### src/rtl/mux2_arb_pkg.sv
// Shared types and select encodings for the two-requester round-robin mux arbiter.
package mux2_arb_pkg;

    typedef enum logic [1:0] {
        IDLE  = 2'b00,
        GNT_A = 2'b01,
        GNT_B = 2'b10
    } arb_state_t;

    localparam logic SEL_A = 1'b0;
    localparam logic SEL_B = 1'b1;

endpackage

### src/rtl/mux2to1.sv
// Plain 2:1 multiplexer; select encoding follows SEL_A / SEL_B.
module mux2to1
    import mux2_arb_pkg::*;
#(
    parameter int WIDTH = 1
) (
    input  logic [WIDTH-1:0] d0,
    input  logic [WIDTH-1:0] d1,
    input  logic             sel,
    output logic [WIDTH-1:0] y
);

    assign y = (sel == SEL_B) ? d1 : d0;

endmodule

### src/rtl/mux2_rr_arbiter.sv
// Round-robin arbiter sharing one 2:1 datapath mux between two valid/ready streams.
// Grants last for a whole packet or MAX_BURST beats, whichever ends first.
module mux2_rr_arbiter
    import mux2_arb_pkg::*;
#(
    parameter int WIDTH     = 8,
    parameter int MAX_BURST = 4
) (
    input  logic             clk,
    input  logic             rst,
    input  logic             a_valid,
    input  logic [WIDTH-1:0] a_data,
    input  logic             a_last,
    output logic             a_ready,
    input  logic             b_valid,
    input  logic [WIDTH-1:0] b_data,
    input  logic             b_last,
    output logic             b_ready,
    output logic             y_valid,
    output logic [WIDTH-1:0] y_data,
    output logic             y_last,
    input  logic             y_ready,
    output logic             S,
    output logic             busy
);

    localparam int               CNT_W     = (MAX_BURST > 1) ? $clog2(MAX_BURST) + 1 : 1;
    localparam bit               BURST_CAP = (MAX_BURST > 0);
    localparam logic [CNT_W-1:0] CNT_LAST  = BURST_CAP ? CNT_W'(MAX_BURST - 1) : '0;
    localparam logic [CNT_W-1:0] CNT_ONE   = CNT_W'(1);

    arb_state_t       state;
    arb_state_t       state_nxt;
    logic [CNT_W-1:0] count;
    logic [CNT_W-1:0] count_nxt;
    logic             rr;
    logic             rr_nxt;
    logic             sel_nxt;
    logic             fire;
    logic             beat_last;
    logic             grant_done;

    // Handshake of the current owner and whether it ends the grant
    always_comb begin
        fire      = 1'b0;
        beat_last = 1'b0;
        case (state)
            GNT_A: begin
                fire      = a_valid & y_ready;
                beat_last = a_last;
            end
            GNT_B: begin
                fire      = b_valid & y_ready;
                beat_last = b_last;
            end
            default: begin
                fire      = 1'b0;
                beat_last = 1'b0;
            end
        endcase
        grant_done = fire & (beat_last | (BURST_CAP & (count == CNT_LAST)));
    end

    // Next state, burst count and round-robin pointer; release hands over with no bubble
    always_comb begin
        state_nxt = state;
        count_nxt = count;
        rr_nxt    = rr;
        case (state)
            IDLE: begin
                if (a_valid && b_valid) begin
                    state_nxt = (rr == SEL_B) ? GNT_B : GNT_A;
                end else if (a_valid) begin
                    state_nxt = GNT_A;
                end else if (b_valid) begin
                    state_nxt = GNT_B;
                end else begin
                    state_nxt = IDLE;
                end
            end
            GNT_A: begin
                if (grant_done) begin
                    rr_nxt    = SEL_B;
                    count_nxt = '0;
                    if (b_valid) begin
                        state_nxt = GNT_B;
                    end else if (a_valid) begin
                        state_nxt = GNT_A;
                    end else begin
                        state_nxt = IDLE;
                    end
                end else if (fire) begin
                    count_nxt = count + CNT_ONE;
                end else begin
                    count_nxt = count;
                end
            end
            GNT_B: begin
                if (grant_done) begin
                    rr_nxt    = SEL_A;
                    count_nxt = '0;
                    if (a_valid) begin
                        state_nxt = GNT_A;
                    end else if (b_valid) begin
                        state_nxt = GNT_B;
                    end else begin
                        state_nxt = IDLE;
                    end
                end else if (fire) begin
                    count_nxt = count + CNT_ONE;
                end else begin
                    count_nxt = count;
                end
            end
            default: begin
                state_nxt = IDLE;
                count_nxt = '0;
                rr_nxt    = SEL_A;
            end
        endcase

        // Select only moves on entry to a grant and holds through IDLE
        case (state_nxt)
            GNT_A:   sel_nxt = SEL_A;
            GNT_B:   sel_nxt = SEL_B;
            default: sel_nxt = S;
        endcase
    end

    // State, select, burst count and round-robin pointer registers
    always_ff @(posedge clk or posedge rst) begin
        if (rst) begin
            state <= IDLE;
            S     <= SEL_A;
            count <= '0;
            rr    <= SEL_A;
        end else begin
            state <= state_nxt;
            S     <= sel_nxt;
            count <= count_nxt;
            rr    <= rr_nxt;
        end
    end

    // Handshake outputs decoded from the current grant
    always_comb begin
        y_valid = 1'b0;
        a_ready = 1'b0;
        b_ready = 1'b0;
        case (state)
            GNT_A: begin
                y_valid = a_valid;
                a_ready = y_ready;
            end
            GNT_B: begin
                y_valid = b_valid;
                b_ready = y_ready;
            end
            default: begin
                y_valid = 1'b0;
                a_ready = 1'b0;
                b_ready = 1'b0;
            end
        endcase
        busy = (state != IDLE);
    end

    mux2to1 #(.WIDTH(WIDTH)) u_data_mux (
        .d0  (a_data),
        .d1  (b_data),
        .sel (S),
        .y   (y_data)
    );

    mux2to1 #(.WIDTH(1)) u_last_mux (
        .d0  (a_last),
        .d1  (b_last),
        .sel (S),
        .y   (y_last)
    );

endmodule

### config.mk
export PLATFORM = ihp-sg13g2
export DESIGN_NAME = mux2_rr_arbiter
export DESIGN_NICKNAME = d
export VERILOG_FILES = /design/src/rtl/mux2_arb_pkg.sv /design/src/rtl/mux2to1.sv /design/src/rtl/mux2_rr_arbiter.sv
export SDC_FILE = /design/constraint.sdc
export NUM_CORES = 1
export LEC_CHECK = 0
export BUFFER_PORTS_ARGS = -buffer_cell sg13g2_buf_1
export CAP_MARGIN = 20
export CORE_AREA = 18 18 81 84
export CTS_CLUSTER_SIZE = 6
export DETAILED_ROUTE_END_ITERATION = 10
export DIE_AREA = 0 0 99 102
export HOLD_SLACK_MARGIN = 0.06
export SETUP_SLACK_MARGIN = 0.3
export SYNTH_ARGS = -nofsm -noshare
export SYNTH_HDL_FRONTEND = slang
export SYNTH_SLANG_ARGS = --single-unit
### constraint.sdc
create_clock -name clk -period 1.06 [get_ports clk]
set_input_delay 0.053 -clock clk [delete_from_list [all_inputs] [get_ports clk]]
set_output_delay 0.053 -clock clk [all_outputs]
set_load 0.02 [all_outputs]
======== Yosys cells after proc, flatten, opt, wreduce, memory -nomap -nowiden ========
Index checks and enable logic that the tools add are counted.
word-level totals
  output and inout port bits .............. 14
  logic and storage cells ................. 48
  register bits after elaboration ......... 7
operators by class
  $add $sub $neg .......................... 1
  equal/unequal tests ..................... 8
  bitwise logic cells ..................... 5
  reduce and logical (&&, ||, !) cells .... 7
  multiplexer cells ....................... 23
operators with widths
  kind                 number
  $mux 2               7
  $mux 8               1
  $pmux 1 s2           4
  $mux 1               6
  $mux 3               2
  $pmux 2 s3           1
  $pmux 3 s2           1
  $eq 2x1->1 const B   2
  $eq 2x2->1 const B   2
  $ne 2x2->1 const B   2
  $reduce_bool 2->1    2
  $add 3x1->3 const B  1
  $and 1x1->1          3
  $eq 3x2->1 const B   1
  $ne 3x1->1 const B   1
  $pmux 1 s3           1
  $reduce_and 3->1     1
  $logic_not 2->1      1
  $reduce_and 2->1     1
  $reduce_or 2->1      1
  $logic_and 1x1->1    1
  $not 1->1            1
  $or 1x1->1           1

======== Longest topological paths before layout ========
Gate-level depths: netlist of the first run.
  depth after elaboration ................. 8
  depth in mapped cells ................... 5
  gate-level depth less buffers ........... 4

======== Hierarchy ========
From an unflattened synthesis of the first run, not the netlist that was laid out.
unflattened totals
  cells, all modules ...................... 76
  area total of the unflattened synthesis .. 1095.9 um2
modules (own cells, without submodules)
  module                 seq. area each (um2)  area an instance (um2)  cells each  times used
  mux2_rr_arbiter        342.9                 887.2                   66          1
  mux2to1 at u_data_mux  0.0                   190.5                   9           1
  mux2to1 at u_last_mux  0.0                   18.1                    1           1

======== Least setup slack after synthesis of the first run ========
No wires, ideal clock.
  path kind ............................... flip-flop to flip-flop
  from .................................... register state[0]
  to ...................................... register S
  stages on the path, launching flop included .. 6
  required time ........................... 0.925 ns
  arrival ................................. 0.669 ns
  buffers on the path ..................... 1
  setup slack ............................. 0.256 ns
  cell sequence ........................... dfrbpq_1 > buf_8 > or2_1 > a21oi_1 > o21ai_1 > nand4_1
on the way
  word-level cells in the longest chain between the ends .. 8
  elaborated cells on any way between the ends .. 14
RTL lines
  item                                             line                                          source
  from (decl)                                      mux2_rr_arbiter.sv:32                         arb_state_t state;
  from (signal assigned)                           mux2_rr_arbiter.sv:138                        state <= state_nxt;
  $eq 2x2->1 or $eq 2x1->1 (tied branches)         mux2_rr_arbiter.sv:47, mux2_rr_arbiter.sv:69
  $pmux 1 s2                                       mux2_rr_arbiter.sv:47                         case (state)
  $or 1x1->1                                       mux2_rr_arbiter.sv:61                         grant_done = fire & (beat_last | (BURST_CAP & (count == CNT_LAST)));
  $and 1x1->1                                      mux2_rr_arbiter.sv:61
  $mux 2 (on tied branches)                        mux2_rr_arbiter.sv:99, mux2_rr_arbiter.sv:82
  $pmux 2 s3 (*)                                   mux2_rr_arbiter.sv:69                         case (state)
  $eq 2x2->1 or $eq 2x1->1 (tied branches)         mux2_rr_arbiter.sv:123                        case (state_nxt)
  $pmux 1 s2 or $reduce_bool 2->1 (tied branches)  -
  to (signal assigned)                             mux2_rr_arbiter.sv:139                        S <= sel_nxt;
  to (decl)                                        mux2_rr_arbiter.sv:23                         output logic S,
Mark *: on every way between the ends. The rest lies on a longest branch, timed or not.
A chain may end at the register's enable or synchronous reset.

======== Final worst setup path of the first run ========
  from .................................... register state[1]
  to ...................................... output port a_ready
on the way
  word-level cells in the longest chain between the ends .. 2
RTL lines
  item        line                    source
  $eq 2x1->1  mux2_rr_arbiter.sv:150  case (state)
  $mux 1      mux2_rr_arbiter.sv:150
  to (decl)   mux2_rr_arbiter.sv:14   output logic a_ready,
Every way passes these cells.

==> impl_metrics.csv, run 1 <==
group,metric,value,unit
clock_network,cts_tree,"done",
floorplan,core_area,4010,um^2
worst_setup_path,worst-r2r-setup-slack,0.21,ns
route,avgRoutedWirePerCell,22.7,um
worst_setup_path,endpoint,"a_ready",
synth,synth.area.top_cells,"dfrbpq_1 (31%), mux2_1 (15%), and2_1 (6.6%)",
worst_setup_path,cp_top_family,"buffers and inverters",
worst_setup_path,reg2reg_depth,6,
grt,grt_pass1_vias,715,
synth,yosysSeqAreaShare,31.4,%
route,final_antenna_net_count,0,
timing,finalCriticalPeriod,0.847,ns
synth,synthFlopType,"dfrbpq_1",
cells_and_area,fillCellCount,262,
power_and_ir_drop,powerDensity,1080,nW/um^2
grt,antenna_found_initial,0,
grt,grt_overflow,0,
worst_setup_path,cp.required,1.01,ns
worst_setup_path,slowest_stage,"dfrbpq_2",
worst_setup_path,crit_chain,"buf_8, buf_8, nor2b_2, and2_1, buf_8",
route,drt_wl_total,3.05,mm
synth,yosysTopAreaCell,"dfrbpq_1",
cells_and_area,seq_area,352,um^2
cells_and_area,multiInputGateArea,679,um^2
power_and_ir_drop,total_power,1850,uW
route,viasPerCell,5.45,
power_and_ir_drop,p_leak,0.155,uW
floorplan,rows,17,
worst_setup_path,worstSetupStartpointType,"flop",
cells_and_area,nNetsFinal,158,
synth,synth_fp_nets,100,
cells_and_area,antenna_cells,0,
cells_and_area,drive_gt1_share,24.6,%
cells_and_area,final_cell_mix,"buf_1 (39), buf_8 (12), mux2_1 (9)",
grt,grt_max_degree,9,
worst_setup_path,cp.buffers_inverters,3,
grt,grt_pass1_wl,4.63,mm
worst_setup_path,worstSetupEndpointType,"output pin",
cells_and_area,area_growth,57.0,%
worst_setup_path,r2r_end,"S",
run_status,outcome,"finished, final reports clean",
synth,ys_warn_count,1,
min_path,hold_path_class,"primary input to flop",
route,drtIter0Drc,64,
floorplan,die_area,10100,um^2
clock_network,clkTransAtPathRegs,0.05,ns
clock_network,htree_levels,1,
route,vias,730,
cells_and_area,design_area,1710,um^2
synth,synth_seq_cells,7,
timing,hold_viol,0,
worst_setup_path,path_common_cell,"buf_8",
synth,syn-cell-area,1090,um^2
worst_setup_path,cp.depth,5,
route,drc,0,
timing,max_freq,1.18,GHz
timing,drv_fanout,0,
worst_setup_path,critPathMaxFanout,7,
floorplan,die_h,102,um
clock_network,cts.sinks,7,
worst_setup_path,critPathLaunch,"state[1]",
floorplan,taps,0,
worst_setup_path,arrival,0.79,ns
timing,max_slew_margin,92.2,%
synth,syn_inst,77,
worst_setup_path,max_stage_delay,0.21,ns
place,place_congestion,0.492,
synth,syn_area_per_cell,14.2,um^2
clock_network,clkLatencyLatePin,0.15,ns
place,dp_hpwl,2.37,mm
floorplan,dieWidth,99,um
route,drt-pass1-iter-count,4,
grt,grtUsageTotal,4.10,%
clock_network,numCtsBuffers,3,
clock_network,clockBufferDepth,2,
synth,synth_top_area_share,31.4,%
clock_network,clockRootBuffer,"buf_2",
flow_run,maxCapViolations,0,
timing,worst_slew_pin_slew,0.196,ns
power_and_ir_drop,peakVddDrop,9.40,mV
worst_setup_path,timing.rr.start,"state[1]",
cells_and_area,final_common_cell,"buf_1",
floorplan,initial_core_util,27.2,%
timing,skew,0.00272,ns
floorplan,ioPinCount,37,
cells_and_area,utilization,42.8,%
timing,slew_violations,0,
worst_setup_path,crit_type,"flop to output pin",
timing,final.period_utilization,79.9,%
timing,rsz0062_at_grt,"yes",
place,port_buffers,36,
place,dpl_cell_area,1340,um^2
synth,synth_cell_types,23,
timing,fin_setup_tns,0,ns
timing,setup_violations,0,
power breakdown:
part	switching, uW	total [uW]	internal [uW]
logic	502	1170	667
registers	57.9	560	502
clock network	62.6	121	58.7
total	622	1850	1230
area by class of cell:
type                       count  area share (%)
clock buffer                   3            1.59
clock inverter                 1           0.317
inverter                       7            2.33
multi-input combinational     60            39.6
sequential                     7            20.5
timing repair buffer          56            35.7
timing repair:
| action | in CTS | in global routing |
|---|---|---|
| hold buffers | 0 | 0 |
| setup endpoints to repair | 19 | 20 |
| pin swaps | 12 | 5 |
| setup buffers | 12 | 4 |
| gates resized for setup | 30 | 7 |
synth_stat cells, types with 4 or more instances:
cell type  n
nand3_1    4
dfrbpq_1   7
nand2_1    7
mux2_1     9
o21ai_1    5
a21oi_1    5
inv_1      7
nand3b_1   5
a22oi_1    4
and2_1     8
cells by family (layout without fill, tap and decap cells):
logic type / Yosys count / after routing / share of synthesized area (%)
mux: 9 / 9 / 15.0
simple gates: 35 / 35 / 30.4
compound gates: 15 / 15 / 13.4
xor+xnor: 1 / 1 / 1.33
flops: 7 / 7 / 31.4
buf+inv: 10 / 67 / 8.47
layer usage:
layer   up-vias  track usage, %  wire length, um
Metal5        -               0                0
Metal4        0               0               45
Metal3       14            5.95             1450
Metal2      329            11.0             1550
Metal1      387               -                -
worst min-delay path, cell delays in order:
cell and delay (ns):
buf_1 0.10, a21oi_2 0.09, a21oi_1 0.03
through the flow:
stage,hold WS [ns],worst slack [ns],std cells
2_1_floorplan,0.173,0.300,77
3_3_place_gp,0.266,0.157,114
3_5_place_dp,0.272,0.134,114
4_1_cts,0.147,0.225,130
5_1_grt,0.148,0.160,134
6_report,0.153,0.213,134
worst min-delay path by stage:
stage                        start  endpoint  cells past startpoint  slack, ns
final                      a_valid  state[0]                      3       0.15
after global routing       a_valid  state[0]                      3       0.15
after CTS                  a_valid  state[0]                      3       0.15
after detailed placement  count[2]  count[2]                      2       0.27
after global placement    count[2]  count[2]                      2       0.27
after floorplan            a_valid  state[0]                      2       0.17
state kept, by name, summed over array words and instances, names as in the netlist:
signal,flops
count,3
state,2
S,1
rr,1
No activity file was read; power rests on OpenSTA's default activity.
==> run 2: changes to the inputs <==
Clock period 1.06 ns to 0.8 ns, I/O delays scaled along.
==> impl_metrics.csv, run 2 (synthesis results as in run 1) <==
group,metric,value,unit
cells_and_area,nNetsFinal,166,
timing,hold_viol,0,
clock_network,hold_buffers,0,
floorplan,dieWidth,99,um
clock_network,cts.sinks,7,
route,wl_metal2,1.65,mm
power_and_ir_drop,powerDensity,1410,nW/um^2
worst_setup_path,crit_type,"flop to output pin",
timing,final.period_utilization,111,%
route,drt_wl_total,3.22,mm
floorplan,rows,17,
worst_setup_path,reg2reg_depth,6,
timing,setup_violations,10,
route,drt-pass1-iter-count,4,
cells_and_area,antenna_cells,0,
timing,max_freq,1.12,GHz
worst_setup_path,worst-r2r-setup-slack,-0.07,ns
grt,grt_pass1_wl,4.61,mm
cells_and_area,drive_gt1_share,30.3,%
cells_and_area,utilization,46.2,%
worst_setup_path,endpoint,"y_valid",
clock_network,clockBufferDepth,2,
timing,max_slew_margin,92.0,%
timing,slew_violations,0,
route,final_antenna_net_count,0,
route,avgRoutedWirePerCell,22.7,um
worst_setup_path,r2r_end,"count[1]",
place,dp_hpwl,2.61,mm
timing,fin_setup_tns,-0.474,ns
power_and_ir_drop,p_leak,0.151,uW
timing,finalCriticalPeriod,0.889,ns
route,route.metal4.wl,8,um
floorplan,taps,0,
grt,grtUsageTotal,4.05,%
route,drtIter0Drc,65,
power_and_ir_drop,total_power,2610,uW
grt,grt_pass1_vias,752,
route,drc,0,
floorplan,core_area,4010,um^2
floorplan,initial_core_util,27.2,%
clock_network,htree_levels,1,
run_status,violations,"setup timing",
clock_network,numCtsBuffers,3,
cells_and_area,area_growth,69.6,%
grt,grt_overflow,0,
timing,drv_fanout,0,
place,port_buffers,36,
cells_and_area,final_common_cell,"buf_1",
worst_setup_path,arrival,0.85,ns
route,metal3_length,1.56,mm
clock_network,clkLatencyLatePin,0.15,ns
worst_setup_path,critPathMaxFanout,6,
worst_setup_path,worstSetupEndpointType,"output pin",
clock_network,clkTransAtPathRegs,0.05,ns
cells_and_area,reg_top3,"count: 3 flops, state: 2 flops",
worst_setup_path,critPathLaunch,"state[0]",
run_status,outcome,"finished, violations left",
cells_and_area,largest_register_ff_count,3,
flow_run,maxCapViolations,0,
route,viasPerCell,5.35,
timing,fin_ws,-0.0891,ns
route,vias,759,
timing,skew,0.00224,ns
min_path,worstHoldPathCells,3,
timing,worst_slew_pin_slew,0.200,ns
floorplan,die_area,10100,um^2
worst_setup_path,crit_chain,"buf_8, nand3b_1, buf_1, and2_1, inv_2, buf_8",
worst_setup_path,worstSetupStartpointType,"flop",
worst_setup_path,slowest_stage,"dfrbpq_2",
place,place_congestion,0.490,
worst_setup_path,cp.buffers_inverters,4,
grt,grt_max_degree,9,
cells_and_area,largest_register,"count",
timing,rsz0062_at_grt,"yes",
cells_and_area,final_cell_mix,"buf_1 (41), buf_8 (15), buf_2 (10)",
worst_setup_path,timing.rr.start,"state[1]",
worst_setup_path,max_stage_delay,0.22,ns
floorplan,die_h,102,um
grt,antenna_found_initial,0,
worst_setup_path,cp.required,0.76,ns
clock_network,cts_tree,"done",
worst_setup_path,cp.depth,6,
power_and_ir_drop,peakVddDrop,6.21,mV
worst_setup_path,cp_top_family,"buffers and inverters",
floorplan,ioPinCount,37,
worst_setup_path,path_common_cell,"buf_8",
clock_network,clockRootBuffer,"buf_2",
min_path,hold_path_class,"primary input to flop",
## run 2: area by class of cell
cell class	instances	area, um^2
Fill cell	241	2160
Timing Repair Buffer	64	729
Multi-Input combinational cell	60	702
Sequential cell	7	348
Inverter	7	39.9
Clock buffer	3	27.2
Clock inverter	1	5.44
## run 2: stage by stage
step	cell area, um^2	hold WS, ns	worst slack, ns	std cells
CTS	1630	0.144	-0.0935	136
finish	1850	0.160	-0.0891	142
global placement	1460	0.266	-0.0291	127
floorplan	1130	0.160	0.0456	77
detailed placement	1460	0.265	-0.0760	127
global route	1850	0.176	-0.166	142
## run 2: worst min path at each step
stage / startpoint / end / slack (ns)
CTS: a_valid / state[0] / 0.14
global route: a_valid / state[0] / 0.18
floorplan: a_valid / state[0] / 0.16
finish: a_valid / state[0] / 0.16
detailed placement: count[2] / count[2] / 0.27
global placement: count[2] / count[2] / 0.27
## run 2: metal layers
layer,share of wire (%),track usage [%],vias up
Metal1,-,-,405
Metal2,51,9.83,352
Metal3,48,6.65,2
Metal4,0.25,0,0
Metal5,0,0,-
## run 2: tightest hold or removal path: cells and delay by family
family | cells | cell delay (ns)
compound gates | 2 | 0.15
buf+inv | 1 | 0.10
## run 2: repair_timing
| item | CTS | global route |
|---|---|---|
| gates cloned | 0 | 0 |
| pin swaps | 5 | 8 |
| setup endpoints to repair | 21 | 21 |
| resized for setup | 13 | 25 |
| setup buffers | 5 | 6 |
## run 2: power by group
group	total, uW	internal, uW	switching, uW
Clock	163	77.9	84.8
Combinational	1700	1000	696
Sequential	747	659	88.2
Total	2610	1740	869
==> run 3: changes to the inputs <==
Settings changed: SETUP_SLACK_MARGIN 0.3 to unset.
==> impl_metrics.csv, run 3 (synthesis results as in run 1) <==
group,metric,value,unit
timing,rsz0062_at_grt,"yes",
clock_network,hold_buffers,0,
min_path,hold_end,"state[1]",
worst_setup_path,timing.rr.start,"state[1]",
grt,antenna_found_initial,0,
route,drt-pass1-iter-count,4,
min_path,worstHoldStart,"b_valid",
floorplan,taps,0,
timing,fin_ws,-0.130,ns
floorplan,die_area,10100,um^2
grt,grt_use_metal2,10.9,%
cells_and_area,largest_register_ff_count,3,
timing,final.period_utilization,116,%
worst_setup_path,r2r_end,"state[1]",
timing,max_slew_margin,92.2,%
floorplan,dieWidth,99,um
place,dp_hpwl,2.54,mm
cells_and_area,final_common_cell,"buf_1",
timing,worst_slew_pin_slew,0.195,ns
floorplan,ioPinCount,37,
cells_and_area,nNetsFinal,171,
clock_network,clkLatencyLatePin,0.15,ns
timing,finalCriticalPeriod,0.930,ns
grt,grt_pass1_vias,774,
route,avgRoutedWirePerCell,21.4,um
grt,grtUsagemetal3,7.25,%
grt,grt_use_metal4,0,%
clock_network,htree_levels,1,
flow_run,maxCapViolations,0,
cells_and_area,fillCellCount,270,
power_and_ir_drop,peakVddDrop,18.4,mV
worst_setup_path,cp_top_family,"simple AND/OR/NAND/NOR gates",
grt,grtUsageTotal,4.45,%
cells_and_area,antenna_cells,0,
floorplan,rows,17,
worst_setup_path,worst-r2r-setup-slack,-0.13,ns
route,viasPerCell,5.50,
route,drtIter0Drc,72,
clock_network,numCtsBuffers,3,
place,port_buffers,36,
worst_setup_path,crit_type,"flop to flop",
floorplan,die_h,102,um
grt,grt_max_degree,9,
worst_setup_path,worstSetupEndpointType,"flop",
timing,skew,0.00711,ns
worst_setup_path,crit_chain,"buf_2, nand3b_1, and3_2, o21ai_1, buf_1, nand3_1",
route,vias,809,
worst_setup_path,worstSetupStartpointType,"flop",
clock_network,cts.sinks,7,
floorplan,initial_core_util,27.2,%
grt,grt-busiest-layer,"Metal2",
cells_and_area,reg_top3,"count: 3 flops, state: 2 flops",
clock_network,clockBufferDepth,2,
worst_setup_path,max_stage_delay,0.22,ns
worst_setup_path,arrival,0.96,ns
place,place_congestion,0.491,
clock_network,cts_tree,"done",
grt,grt_pass1_wl,5.08,mm
power_and_ir_drop,p_leak,0.153,uW
timing,hold_viol,0,
timing,slew_violations,0,
power_and_ir_drop,powerDensity,1360,nW/um^2
worst_setup_path,slowest_stage,"dfrbpq_2",
min_path,worstHoldPathCells,3,
timing,setup_violations,11,
clock_network,clockRootBuffer,"buf_2",
run_status,outcome,"finished, violations left",
run_status,violations,"setup timing",
route,final_antenna_net_count,0,
min_path,hold_path_class,"primary input to flop",
cells_and_area,largest_register,"count",
power_and_ir_drop,total_power,2300,uW
timing,drv_fanout,0,
timing,max_freq,1.07,GHz
cells_and_area,drive_gt1_share,19.7,%
worst_setup_path,cp.required,0.83,ns
route,drc,0,
worst_setup_path,reg2reg_depth,6,
clock_network,clkTransAtPathRegs,0.05,ns
floorplan,core_area,4010,um^2
worst_setup_path,cp.buffers_inverters,2,
worst_setup_path,critPathMaxFanout,7,
cells_and_area,area_growth,54.3,%
cells_and_area,final_cell_mix,"buf_1 (55), buf_2 (13), mux2_1 (9)",
place,pre_cts_ws,-0.102,ns
grt,grt_overflow,0,
route,drt_wl_total,3.15,mm
run 3: cell types whose count changed in the layout (fill, tap and decap cells not counted):
cell / change
and2_2: -1
or2_1: +1
or2_2: -1
nor2_2: -1
buf_8: -11
nor3_2: -2
nor3_1: +2
nor2_1: +1
buf_4: -1
buf_1: +14
and2_1: +1
buf_2: +3
run 3: worst reg2reg max path, delay by kind of cell, from the launching register on:
kind | cells | stage delay [ns]
AOI/OAI and AO/OA | 1 | 0.12
and+or+nand+nor | 3 | 0.29
DFF | 1 | 0.22
buffers and inverters | 2 | 0.18
run 3: how the worst max path moves through the flow:
stage                  start  endpoint  slack (ns)  cells after the start
floorplan           state[1]         S       0.005                      5
global placement    state[0]  count[1]       -0.07                      4
detailed placement  state[0]         S       -0.10                      4
CTS                 state[1]         S       -0.08                      5
global route        state[1]         S       -0.21                      5
finish              state[1]  state[1]       -0.13                      6
run 3: through the flow:
stage | std cells | TNS, ns | area (um^2) | hold slack [ns] | util (%)
2_1_floorplan | 77 | 0 | 1100 | 0.160 | -
3_3_place_gp | 131 | -0.299 | 1470 | 0.264 | 36.7
3_5_place_dp | 131 | -0.477 | 1470 | 0.268 | 36.7
4_1_cts | 143 | -0.540 | 1630 | 0.182 | 40.7
5_1_grt | 147 | -1.62 | 1690 | 0.204 | 42.0
6_report | 147 | -0.766 | 1690 | 0.186 | 42.0
run 3: cell type report:
| class | instances | area (um^2) | share of cell area (%) |
|---|---|---|---|
| multi-input combinational | 60 | 680 | 40.4 |
| timing repair buffer | 69 | 584 | 34.7 |
| sequential | 7 | 348 | 20.7 |
| inverter | 7 | 39.9 | 2.37 |
| clock buffer | 3 | 27.2 | 1.61 |
| clock inverter | 1 | 5.44 | 0.323 |
run 3: repair_timing:
action,4_1_cts,5_1_grt
setup endpoints to repair,19,19
pin swaps,4,4
gates cloned,0,0
gates resized for setup,15,9
setup buffers,9,5
run 3: where the power goes:
part           internal [uW]  switching [uW]
clock                   77.7            79.7
sequential               659            78.3
combinational            759             642
total                   1500             800
run 3: per-layer routing:
metal | wire length, um | vias to the layer above
Metal3 | 1570 | 24
Metal5 | 0 | -
Metal4 | 81 | 0
Metal1 | - | 412
Metal2 | 1500 | 373
